### config.mk
export PLATFORM = asap7
export DESIGN_NAME = vga_timing_gen
export DESIGN_NICKNAME = d
export VERILOG_FILES = /design/src/rtl/vga_timing_pkg.sv /design/src/rtl/vga_pixel_divider.sv /design/src/rtl/vga_timing_gen.sv
export SDC_FILE = /design/constraint.sdc
export NUM_CORES = 1
export LEC_CHECK = 0
export BUFFER_PORTS_ARGS = -buffer_cell BUFx2_ASAP7_75t_R
export CAP_MARGIN = 40
export CELL_PAD_IN_SITES_DETAIL_PLACEMENT = 2
export CELL_PAD_IN_SITES_GLOBAL_PLACEMENT = 2
export CORE_ASPECT_RATIO = 0.9
export CORE_MARGIN = 2
export CORE_UTILIZATION = 35
export CORNER = BC
export DETAILED_ROUTE_END_ITERATION = 10
export PLACE_DENSITY = 0.87
export SLEW_MARGIN = 5
export SYNTH_ARGS = -nofsm -noshare
export SYNTH_HDL_FRONTEND = slang
export SYNTH_SLANG_ARGS = --single-unit
### constraint.sdc
# times in ps, capacitances in fF
create_clock -name clk -period 270 [get_ports clk]
set_clock_uncertainty 15 [all_clocks]
set_input_delay 67.5 -clock clk [delete_from_list [all_inputs] [get_ports clk]]
set_output_delay 67.5 -clock clk [all_outputs]
set_load 1 [all_outputs]
### src/rtl/vga_timing_pkg.sv
// Shared constants and helpers for the VGA raster timing generator.
// Defaults describe 640x480 at 60 Hz driven from a 50 MHz system clock.
package vga_timing_pkg;

  localparam int unsigned CoordW = 10;

  typedef logic [CoordW-1:0] coord_t;

  localparam int unsigned DefClkDiv   = 2;
  localparam int unsigned DefHVisible = 640;
  localparam int unsigned DefHFp      = 16;
  localparam int unsigned DefHSync    = 96;
  localparam int unsigned DefHBp      = 48;
  localparam int unsigned DefVVisible = 480;
  localparam int unsigned DefVFp      = 10;
  localparam int unsigned DefVSync    = 2;
  localparam int unsigned DefVBp      = 33;
  localparam logic        DefSyncPol  = 1'b0;

  // Total positions per line or per frame; must not exceed 1 << CoordW.
  function automatic int unsigned calc_total(input int unsigned visible,
                                             input int unsigned front_porch,
                                             input int unsigned sync_width,
                                             input int unsigned back_porch);
    return visible + front_porch + sync_width + back_porch;
  endfunction

  function automatic logic in_range(input coord_t pos, input coord_t lo, input coord_t hi);
    return (pos >= lo) && (pos <= hi);
  endfunction

endpackage

### src/rtl/vga_pixel_divider.sv
// Divides the system clock down to the pixel rate: o_tick is high on the
// last system clock of every pixel period, and permanently high when CLK_DIV is 1.
module vga_pixel_divider #(
  parameter int unsigned CLK_DIV = 2
) (
  input  logic clk,
  input  logic rst,
  output logic o_tick
);

  localparam int unsigned        DW   = (CLK_DIV > 1) ? $clog2(CLK_DIV) : 1;
  localparam logic [DW-1:0]      DMax = DW'(CLK_DIV - 1);

  logic [DW-1:0] r_d;
  logic [DW-1:0] w_d_nxt;
  logic          w_at_max;

  assign w_at_max = (r_d == DMax);

  always_comb begin
    w_d_nxt = r_d + 1'b1;
    if (w_at_max) begin
      w_d_nxt = '0;
    end
  end

  always_ff @(posedge clk) begin
    if (rst) begin
      r_d <= '0;
    end else begin
      r_d <= w_d_nxt;
    end
  end

  assign o_tick = w_at_max;

endmodule

### src/rtl/vga_timing_gen.sv
// VGA raster timing: free-running x/y position, sync pulses, visible flag and
// pixel/line/frame strobes. All outputs are registered and aligned with x/y.
module vga_timing_gen
  import vga_timing_pkg::*;
#(
  parameter int unsigned CLK_DIV   = DefClkDiv,
  parameter int unsigned H_VISIBLE = DefHVisible,
  parameter int unsigned H_FP      = DefHFp,
  parameter int unsigned H_SYNC    = DefHSync,
  parameter int unsigned H_BP      = DefHBp,
  parameter int unsigned V_VISIBLE = DefVVisible,
  parameter int unsigned V_FP      = DefVFp,
  parameter int unsigned V_SYNC    = DefVSync,
  parameter int unsigned V_BP      = DefVBp,
  parameter logic        SYNC_POL  = DefSyncPol
) (
  input  logic              clk,
  input  logic              rst,
  output logic [CoordW-1:0] o_x,
  output logic [CoordW-1:0] o_y,
  output logic              o_hsync,
  output logic              o_vsync,
  output logic              o_video_on,
  output logic              o_pix_tick,
  output logic              o_line_start,
  output logic              o_frame_start,
  output logic [7:0]        o_frame_count
);

  localparam int unsigned HTotal = calc_total(H_VISIBLE, H_FP, H_SYNC, H_BP);
  localparam int unsigned VTotal = calc_total(V_VISIBLE, V_FP, V_SYNC, V_BP);

  localparam coord_t HMax       = CoordW'(HTotal - 1);
  localparam coord_t VMax       = CoordW'(VTotal - 1);
  localparam coord_t HVis       = CoordW'(H_VISIBLE);
  localparam coord_t VVis       = CoordW'(V_VISIBLE);
  localparam coord_t HSyncStart = CoordW'(H_VISIBLE + H_FP);
  localparam coord_t HSyncStop  = CoordW'(H_VISIBLE + H_FP + H_SYNC - 1);
  localparam coord_t VSyncStart = CoordW'(V_VISIBLE + V_FP);
  localparam coord_t VSyncStop  = CoordW'(V_VISIBLE + V_FP + V_SYNC - 1);

  logic       w_tick;
  coord_t     r_x;
  coord_t     r_y;
  coord_t     w_x_nxt;
  coord_t     w_y_nxt;
  logic       w_line_wrap;
  logic       w_frame_wrap;
  logic       w_hsync_nxt;
  logic       w_vsync_nxt;
  logic       w_video_on_nxt;
  logic       r_hsync;
  logic       r_vsync;
  logic       r_video_on;
  logic       r_pix_tick;
  logic       r_line_start;
  logic       r_frame_start;
  logic [7:0] r_frame_count;

  vga_pixel_divider #(
    .CLK_DIV (CLK_DIV)
  ) u_div (
    .clk    (clk),
    .rst    (rst),
    .o_tick (w_tick)
  );

  // Next position; y advances only on the pixel where x wraps.
  always_comb begin
    w_x_nxt      = r_x;
    w_y_nxt      = r_y;
    w_line_wrap  = 1'b0;
    w_frame_wrap = 1'b0;
    if (w_tick) begin
      if (r_x == HMax) begin
        w_x_nxt     = '0;
        w_line_wrap = 1'b1;
        if (r_y == VMax) begin
          w_y_nxt      = '0;
          w_frame_wrap = 1'b1;
        end else begin
          w_y_nxt = r_y + 1'b1;
        end
      end else begin
        w_x_nxt = r_x + 1'b1;
      end
    end
  end

  // Decoding the next-state counters keeps sync/visible in step with x/y.
  always_comb begin
    w_hsync_nxt    = in_range(w_x_nxt, HSyncStart, HSyncStop) ? SYNC_POL : ~SYNC_POL;
    w_vsync_nxt    = in_range(w_y_nxt, VSyncStart, VSyncStop) ? SYNC_POL : ~SYNC_POL;
    w_video_on_nxt = (w_x_nxt < HVis) && (w_y_nxt < VVis);
  end

  // Reset parks the raster on the last position so the first tick lands on (0,0).
  always_ff @(posedge clk) begin
    if (rst) begin
      r_x           <= HMax;
      r_y           <= VMax;
      r_hsync       <= ~SYNC_POL;
      r_vsync       <= ~SYNC_POL;
      r_video_on    <= 1'b0;
      r_pix_tick    <= 1'b0;
      r_line_start  <= 1'b0;
      r_frame_start <= 1'b0;
      r_frame_count <= 8'hFF;
    end else begin
      r_x           <= w_x_nxt;
      r_y           <= w_y_nxt;
      r_hsync       <= w_hsync_nxt;
      r_vsync       <= w_vsync_nxt;
      r_video_on    <= w_video_on_nxt;
      r_pix_tick    <= w_tick;
      r_line_start  <= w_line_wrap;
      r_frame_start <= w_frame_wrap;
      if (w_frame_wrap) begin
        r_frame_count <= r_frame_count + 8'd1;
      end
    end
  end

  assign o_x           = r_x;
  assign o_y           = r_y;
  assign o_hsync       = r_hsync;
  assign o_vsync       = r_vsync;
  assign o_video_on    = r_video_on;
  assign o_pix_tick    = r_pix_tick;
  assign o_line_start  = r_line_start;
  assign o_frame_start = r_frame_start;
  assign o_frame_count = r_frame_count;

endmodule
==> results of run 1 <==
==> how the worst max path moves through the flow <==
stage / slack, ps / cells after the start / start / to
floorplan: 21 / 8 / o_x[5] / o_vsync
global placement: 19 / 5 / o_x[1] / o_vsync
detailed placement: 15 / 5 / o_x[2] / o_vsync
CTS: 20 / 5 / o_x[2] / o_vsync
global route: 14 / 5 / o_x[2] / o_vsync
finish: 19 / 5 / o_x[2] / o_vsync
==> cells in the final DEF (no fill, tap or decap) <==
| cell | synthesis | final |
|---|---|---|
| BUFx2 | 5 | 40 |
| INVx1 | 37 | 37 |
| DFFHQNx1 | 35 | 35 |
| AO21x1 | 14 | 14 |
| NAND2x1 | 11 | 11 |
| OR2x2 | 11 | 11 |
| XNOR2x2 | 11 | 11 |
| OR4x1 | 9 | 9 |
| BUFx3 | 2 | 9 |
| OR5x1 | 8 | 8 |
| NOR2x1 | 8 | 8 |
| OR3x1 | 8 | 8 |
| AND3x1 | 7 | 7 |
| OAI21x1 | 7 | 7 |
| AND2x2 | 6 | 6 |
| OR3x4 | 3 | 3 |
| OA21x2 | 2 | 2 |
| OR4x2 | 2 | 2 |
| OR2x4 | 1 | 1 |
| NAND3x1 | 1 | 1 |
| NOR3x1 | 1 | 1 |
| XNOR2x1 | 1 | 1 |
| AND4x2 | 1 | 1 |
| OA211x2 | 1 | 1 |
| BUFx12 | 0 | 1 |
| BUFx4f | 0 | 1 |
==> sequential cells by signal (all words and copies together), names as in the netlist <==
register / cells
o_y: 10
o_vsync: 1
u_div.o_tick: 1
o_x: 10
o_line_start: 1
o_video_on: 1
o_frame_start: 1
o_frame_count: 8
o_hsync: 1
o_pix_tick: 1
==> kinds of logic (layout without fill, tap and decap cells) <==
logic type                count (synthesis)  count (layout)  share of synthesized area (%)
buffers and inverters                    45              88                           9.48
and+or+nand+nor                          77              77                           30.8
xor gates and xnor gates                 12              12                           7.98
DFF                                      35              35                           42.0
AOI/OAI and AO/OA                        24              24                           9.72
==> area by class of cell <==
class                           count  area, µm²
Tap cell                           56       1.63
Fill cell                         445       36.4
Sequential cell                    35       10.2
Clock buffer                        7      0.714
Timing Repair Buffer               44       3.34
Inverter                           37       1.62
Multi-Input combinational cell    113       11.8
==> per-stage QoR <==
step / power (mW) / utilization (%) / setup WS [ps]
detailed placement: 0.396 / 43.5 / 15.5
finish: 0.509 / 44.6 / 19.3
global route: 0.525 / 44.6 / 13.7
global placement: 0.394 / 43.5 / 19.1
CTS: 0.513 / 44.6 / 19.7
floorplan: 0.367 / - / 21.0
==> worst max-delay path: cells and delay by family (launching register included) <==
| family | cells | cell delay, ps |
|---|---|---|
| XOR/XNOR | 1 | 20 |
| flip-flops | 1 | 48 |
| AND/OR/NAND/NOR | 4 | 166 |
==> report_power, final <==
| part | switching, mW | internal [mW] |
|---|---|---|
| Combinational | 0.0674 | 0.0745 |
| Clock | 0.0646 | 0.0588 |
| Sequential | 0.0199 | 0.224 |
| Total | 0.152 | 0.357 |
==> layer usage <==
metal	GRT usage (%)	up-vias	part of all wire, %
M7	0	-	0
M6	0	0	0
M5	1.86	0	3.7
M4	2.29	22	8.9
M3	8.50	61	46
M2	8.86	911	41
M1	-	710	-
==> results.cfg, run 1 <==
[final_layout]
diodes = 0
syn_to_final_growth_pct = 20.6
fin_nets = 238
final_area_um2 = 29.3
layout.cells.non_filler = 292
layout-drive-gt1-share_pct = 37.7

[critical_path]
path_max_fanout = 11
cpPeakStageDelay_ps = 58
reg2reg_slack_ps = 19
start_kind = register
rr_worst_depth = 5
criticalPathCategory = reg -> reg
required_ps = 293
rr_startpoint = o_x[2]
worstSetupEndpointType = register
crit_arrival_ps = 274
worstPathCellList = OR5x1 > OR4x2 > XNOR2x1 > OR4x1 > OR5x1
r2r-end = o_vsync
slowest_stage = OR5x1
crit_top_cell = OR5x1

[synth]
synth_top_area_share_pct = 42.0
syn_area_um2 = 24.3
synth.ff_latch_count = 35
synth_top_area_cell = DFFHQNx1
synth_area_leaders = DFFHQNx1 (42%), XNOR2x2 (7.3%), INVx1 (6.7%), AO21x1 (5.0%), NAND2x1 (4.0%)
syn-mean-instance-area_um2 = 0.126
yosysUniqueCellTypes = 25
synth_most_common_cell = INVx1
synth_warnings = 1
synth_cells = 193
ys_seq_area_share_pct = 42.0
async_flop_share_pct = 0
syn-num-nets = 195
netlist_top_cells_count = INVx1 (37), DFFHQNx1 (35), AO21x1 (14)
synthFlopType = DFFHQNx1

[cts]
cts_buffer_depth = 2
clock_latency_ps = 39
htreeDepth = 2
cts_tree = built
cts_sinks = 35
clk_pin_slew_ps = 24
cts_resized = 0
postCtsSetupRepairBufs = 0
cts_buffers = 5
ctsRootBufferMaster = BUFx2
hold_buffers = 0

[power]
power.leakage_nw = 20.5
power.density_mw_per_mm2 = 17400
vdd_drop_max_uv = 3980

[placed_design]
dp_cells = 285
io_buffers = 35
place.detailed.hpwl_um = 437
gp_congestion = 0.556
dpl_cell_area_um2 = 28.6

[timing]
rsz0062_at_grt = no
setup_violations = 0
worst_pin_slew_ps = 78.7
clock.fmax_mhz = 3990
finalHoldViolations = 0
slew_headroom_pct = 75.4
fin_crit_ps = 251
whs_ps = 36.0
setup_tns_ps = 0
post-route-period-util_pct = 92.9
slew_viol_final = 0

[route]
drtAntennaViolNets = 0
wl_m2_um = 222
routed_via_density = 5.84
wl_um = 539
drt_iter0_markers = 27
avgRoutedWirePerCell_um = 1.85
drc = 0
wl_m4_um = 48
vias = 1704
dr.pass1.iters = 4
m3_wirelength_um = 248

[global_route]
grt_pass1_wl_um = 855
grt.overflow.total = 0
grt_pass1_vias = 1788
grt_max_degree = 18
grt_usage_pct = 4.40

[flow_run]
maxCapViolCount = 0

[run_status]
status = completed

[floorplan]
die_h_um = 11.9
core.rowCount = 28
core_um2 = 65.7
die_width_um = 12.8
die-area_um2 = 152
ios = 36
start_util_pct = 37.0

[hold_path]
min_from = o_x[3]
hold_end = o_x[3]
hold_path_depth = 2
min_path_type = reg -> reg
(Power assumes the default switching activity.)
==> run 2: changes to the inputs <==
Settings changed: CELL_PAD_IN_SITES_DETAIL_PLACEMENT 2 to 0, CELL_PAD_IN_SITES_GLOBAL_PLACEMENT 2 to 1, CORE_UTILIZATION 35 to 43, SETUP_SLACK_MARGIN set to 50.0.
==> run 2 against run 1 <==
Sequential share of layout area fell by 2.5 points. Sequential cell count did not move. Non-clock buffer count rose by 21. Routed wire length fell by 2.2%. Register-to-register slack improved by 22 ps. Clock-buffer cell count rose by 1. Via count rose by 9.7%. Clock power barely moved. Sequential power barely moved. Combinational power rose by 22%. Utilization rose by 15 points. Global-route usage rose by 0.48 points.
==> results.cfg, run 2 (synthesis gave the netlist of run 1 again) <==
[global_route]
grt_max_degree = 18
grt_pass1_wl_um = 826
grt.overflow.total = 0
grt_pass1_vias = 1716
grt_usage_pct = 4.88

[floorplan]
ios = 36
die-area_um2 = 133
die_h_um = 11.1
core.rowCount = 25
start_util_pct = 46.0
core_um2 = 52.9
die_width_um = 11.9

[power]
p_total_uw = 540
power.leakage_nw = 24.2
power.density_mw_per_mm2 = 17100
vdd_drop_max_uv = 3620

[placed_design]
gp_congestion = 0.541
place.detailed.hpwl_um = 352
io_buffers = 35
dpl_cell_area_um2 = 28.5

[timing]
finalHoldViolations = 0
fin_crit_ps = 228
setup_tns_ps = 0
setup_violations = 0
rsz0062_at_grt = yes
post-route-period-util_pct = 84.6
whs_ps = 35.5
worst_pin_slew_ps = 67.3
slew_viol_final = 0
clock.fmax_mhz = 4380
slew_headroom_pct = 79.0

[hold_path]
min_path_type = reg -> reg

[final_layout]
final_util_pct = 60.0
mostFrequentLayoutCells = BUFx2 (42), INVx1 (34), DFFHQNx1 (32)
syn_to_final_growth_pct = 30.4
layout-drive-gt1-share_pct = 46.4
final_area_um2 = 31.7
final_common_cell = BUFx2
fin_nets = 262
diodes = 0
n_fill_cell = 288

[route]
avgRoutedWirePerCell_um = 1.69
wl_um = 527
drc = 0
routed_via_density = 6.01
dr.pass1.iters = 4
vias = 1869
drtAntennaViolNets = 0
drt_iter0_markers = 42

[critical_path]
criticalPathCategory = reg -> reg
start_kind = register
crit_arrival_ps = 244
worstSetupEndpointType = register
required_ps = 285
path_max_fanout = 6

[cts]
clk_pin_slew_ps = 24
clock_latency_ps = 39
htreeDepth = 2
ctsRootBufferMaster = BUFx2
cts_sinks = 35
cts_tree = built
cts_buffers = 5
cts_buffer_depth = 2

[flow_run]
maxCapViolCount = 0

[run_status]
status = completed
-- run 2: timing repair --
item,in CTS,in global routing
setup buffers,16,6
pin swaps,9,11
gates cloned,3,0
hold buffers,0,0
resized for setup,7,2
endpoints found under the setup margin,14,11
-- run 2: per-layer routing --
metal	routed length, µm	track usage (%)
M5	16	1.52
M7	0	0
M6	0	0
M3	236	8.91
M2	213	10.9
M4	61	2.49
-- run 2: where the power goes --
part	switching, mW	internal [mW]
logic	0.0759	0.0972
registers	0.0184	0.224
clock network	0.0656	0.0592
-- run 2: final timing paths --
path                     end  cells after the start    startpoint  slack (ps)
setup / recovery  o_video_on                      6  u_div.o_tick          42
hold reg to reg       o_y[8]                      2        o_y[8]          36
hold / removal        o_y[8]                      2        o_y[8]          36
setup reg to reg  o_video_on                      6  u_div.o_tick          42
-- run 2: area by class of cell --
cell class	count	area (µm²)	area share [%]
Tap cell	50	1.46	4.60
Sequential cell	35	10.2	32.3
Multi-Input combinational cell	116	12.3	38.8
Clock buffer	8	0.744	2.35
Timing Repair Buffer	65	5.29	16.7
Inverter	37	1.66	5.24
-- run 2: per-stage QoR --
step,setup slack [ps],instances
2_1_floorplan,25.3,193
3_3_place_gp,24.5,278
6_report,41.5,311
4_1_cts,41.3,305
3_5_place_dp,21.3,278
5_1_grt,38.0,311
-- run 2: worst max-delay path, cell delays in order, from the launching register on --
cell and delay [ps]:
DFFHQNx2 48, OR5x2 49, OR4x1 34, OR2x2 23, NOR2x1 10, OR4x1 14, AND4x2 25
==> run 3: changes to the inputs <==
Clock period 270 ps to 230 ps, I/O delays scaled along.
==> run 3 against run 2 <==
Combinational power rose by 64%. Clock power rose by 6%. Non-clock buffer count up 53. Routed wire length increased by 9.9%. Cell count increased by 16%. Clock-buffer cell count unchanged. Sequential share of layout area decreased by 4.6 points. Largest cell class unchanged. Critical path type unchanged. Worst hold slack lost 3.9 ps. Utilization increased by 10 points. Setup slack lost 35 ps. Sequential power up 14%. Die area did not move.
==> results.cfg, run 3 (synthesis gave the netlist of run 1 again) <==
[floorplan]
die_h_um = 11.1
core_um2 = 52.9
ios = 36
die_width_um = 11.9
start_util_pct = 46.0
core.rowCount = 25
die-area_um2 = 133

[placed_design]
io_buffers = 35
place.detailed.hpwl_um = 388
gp_congestion = 0.562

[cts]
ctsRootBufferMaster = BUFx2
htreeDepth = 2
cts_tree = built
cts_buffer_depth = 2
clock_latency_ps = 38
clk_pin_slew_ps = 25
cts_sinks = 35
cts_buffers = 5

[final_layout]
layout-drive-gt1-share_pct = 61.4
syn_to_final_growth_pct = 52.8
multi_input_area_um2 = 12.1
fin_nets = 312
mostFrequentLayoutCells = BUFx3 (98), DFFHQNx1 (29), INVx1 (20)
final_common_cell = BUFx3
diodes = 0
n_fill_cell = 253
final_util_pct = 70.3
final-seq-area_um2 = 10.3

[timing]
rsz0062_at_grt = yes
slew_viol_final = 0
finalHoldViolations = 0
clock.fmax_mhz = 4470
setup_violations = 0
slew_headroom_pct = 88.6
worst_pin_slew_ps = 36.4
post-route-period-util_pct = 97.2
whs_ps = 31.6
fin_crit_ps = 224

[route]
drtAntennaViolNets = 0
drt_iter0_markers = 61
routed_via_density = 5.75
wl_m2_um = 228
m3_wirelength_um = 280
dr.pass1.iters = 4
drc = 0
avgRoutedWirePerCell_um = 1.60
top_layer_used = M5
vias = 2075
wl_um = 579
wl_m4_um = 56

[global_route]
grt_pass1_wl_um = 878
grt.overflow.total = 0
grt_usage_pct = 5.11
grt_pass1_vias = 1845
grt_max_degree = 18

[critical_path]
critPathTopFamily = simple AND/OR/NAND/NOR gates
cpPeakStageDelay_ps = 44
required_ps = 253
start_kind = register
cp_num_cells = 7
slowest_stage = OR5x2
criticalPathCategory = reg -> reg
path_max_fanout = 4
rr_worst_depth = 7
crit_arrival_ps = 247
crit_buf_inv = 1
crit_top_cell = NAND2x1
rr_startpoint = o_x[5]
worstSetupEndpointType = register
worstPathCellList = NAND2x1 > OR5x2 > BUFx3 > OR3x4 > XNOR2x2 > NAND2x1 > OR5x1
reg2reg_slack_ps = 6
r2r-end = o_vsync

[hold_path]
min_from = rst
hold_end = o_video_on
min_path_type = in -> reg
hold_path_depth = 3

[power]
power.density_mw_per_mm2 = 18700
power.leakage_nw = 31.6
vdd_drop_max_uv = 5400

[run_status]
status = completed

[flow_run]
maxCapViolCount = 0
## run 3: cell count changes in the layout (fill, tap and decap cells not counted), sizes merged
cell,before,now
BUF,73,126
OR2,13,12
OR4,12,11
OR5,9,8
## run 3: report_power, final
group          total, mW  switching (mW)  internal (mW)  leakage, nW
Clock              0.133          0.0778         0.0557        0.435
Sequential         0.278          0.0134          0.264         5.21
Combinational      0.284           0.115          0.168         26.0
Total              0.695           0.206          0.488         31.6
## run 3: tightest hold or removal path: stages
cell and delay [ps]:
BUFx2 11, INVx1 13, AND4x2 16
## run 3: routing by layer
metal / global-route usage [%] / vias to the layer above
M7: 0 / -
M3: 10.2 / 131
M5: 0.933 / 0
M6: 0 / 0
M2: 11.2 / 1062
M4: 2.33 / 23
M1: - / 859
## run 3: repair_timing
action                                 CTS  global route
gates resized for setup                 41            20
endpoints found under the hold margin    0             0
setup buffers                           29            24
hold buffers                             0             0
setup endpoints to repair               51            54
gates cloned                             0             0
pin swaps                               11            21
## run 3: how the worst max path moves through the flow
stage,start,end,slack [ps]
2_1_floorplan,o_x[5],o_video_on,-15
3_3_place_gp,o_x[7],o_frame_count[6],-4
3_5_place_dp,o_x[7],o_frame_count[6],-9
4_1_cts,o_x[6],o_vsync,8
5_1_grt,o_x[6],o_vsync,3
6_report,o_x[5],o_vsync,6
## run 3: layout make-up
class	count	share of cell area, %
Multi-Input combinational cell	113	32.7
Timing Repair Buffer	118	28.8
Sequential cell	35	27.7
Inverter	37	5.10
Tap cell	50	3.92
Clock buffer	8	1.81
## run 3: metrics by stage
stage | area [µm²] | std cells | TNS, ps | power, mW | setup WS [ps]
floorplan | 24.5 | 193 | -37.2 | 0.436 | -14.7
global placement | 30.4 | 300 | -11.3 | 0.483 | -4.26
detailed placement | 30.4 | 300 | -22.7 | 0.483 | -8.61
CTS | 34.3 | 337 | 0 | 0.659 | 8.47
global route | 37.1 | 361 | 0 | 0.714 | 2.96
finish | 37.1 | 361 | 0 | 0.695 | 6.39
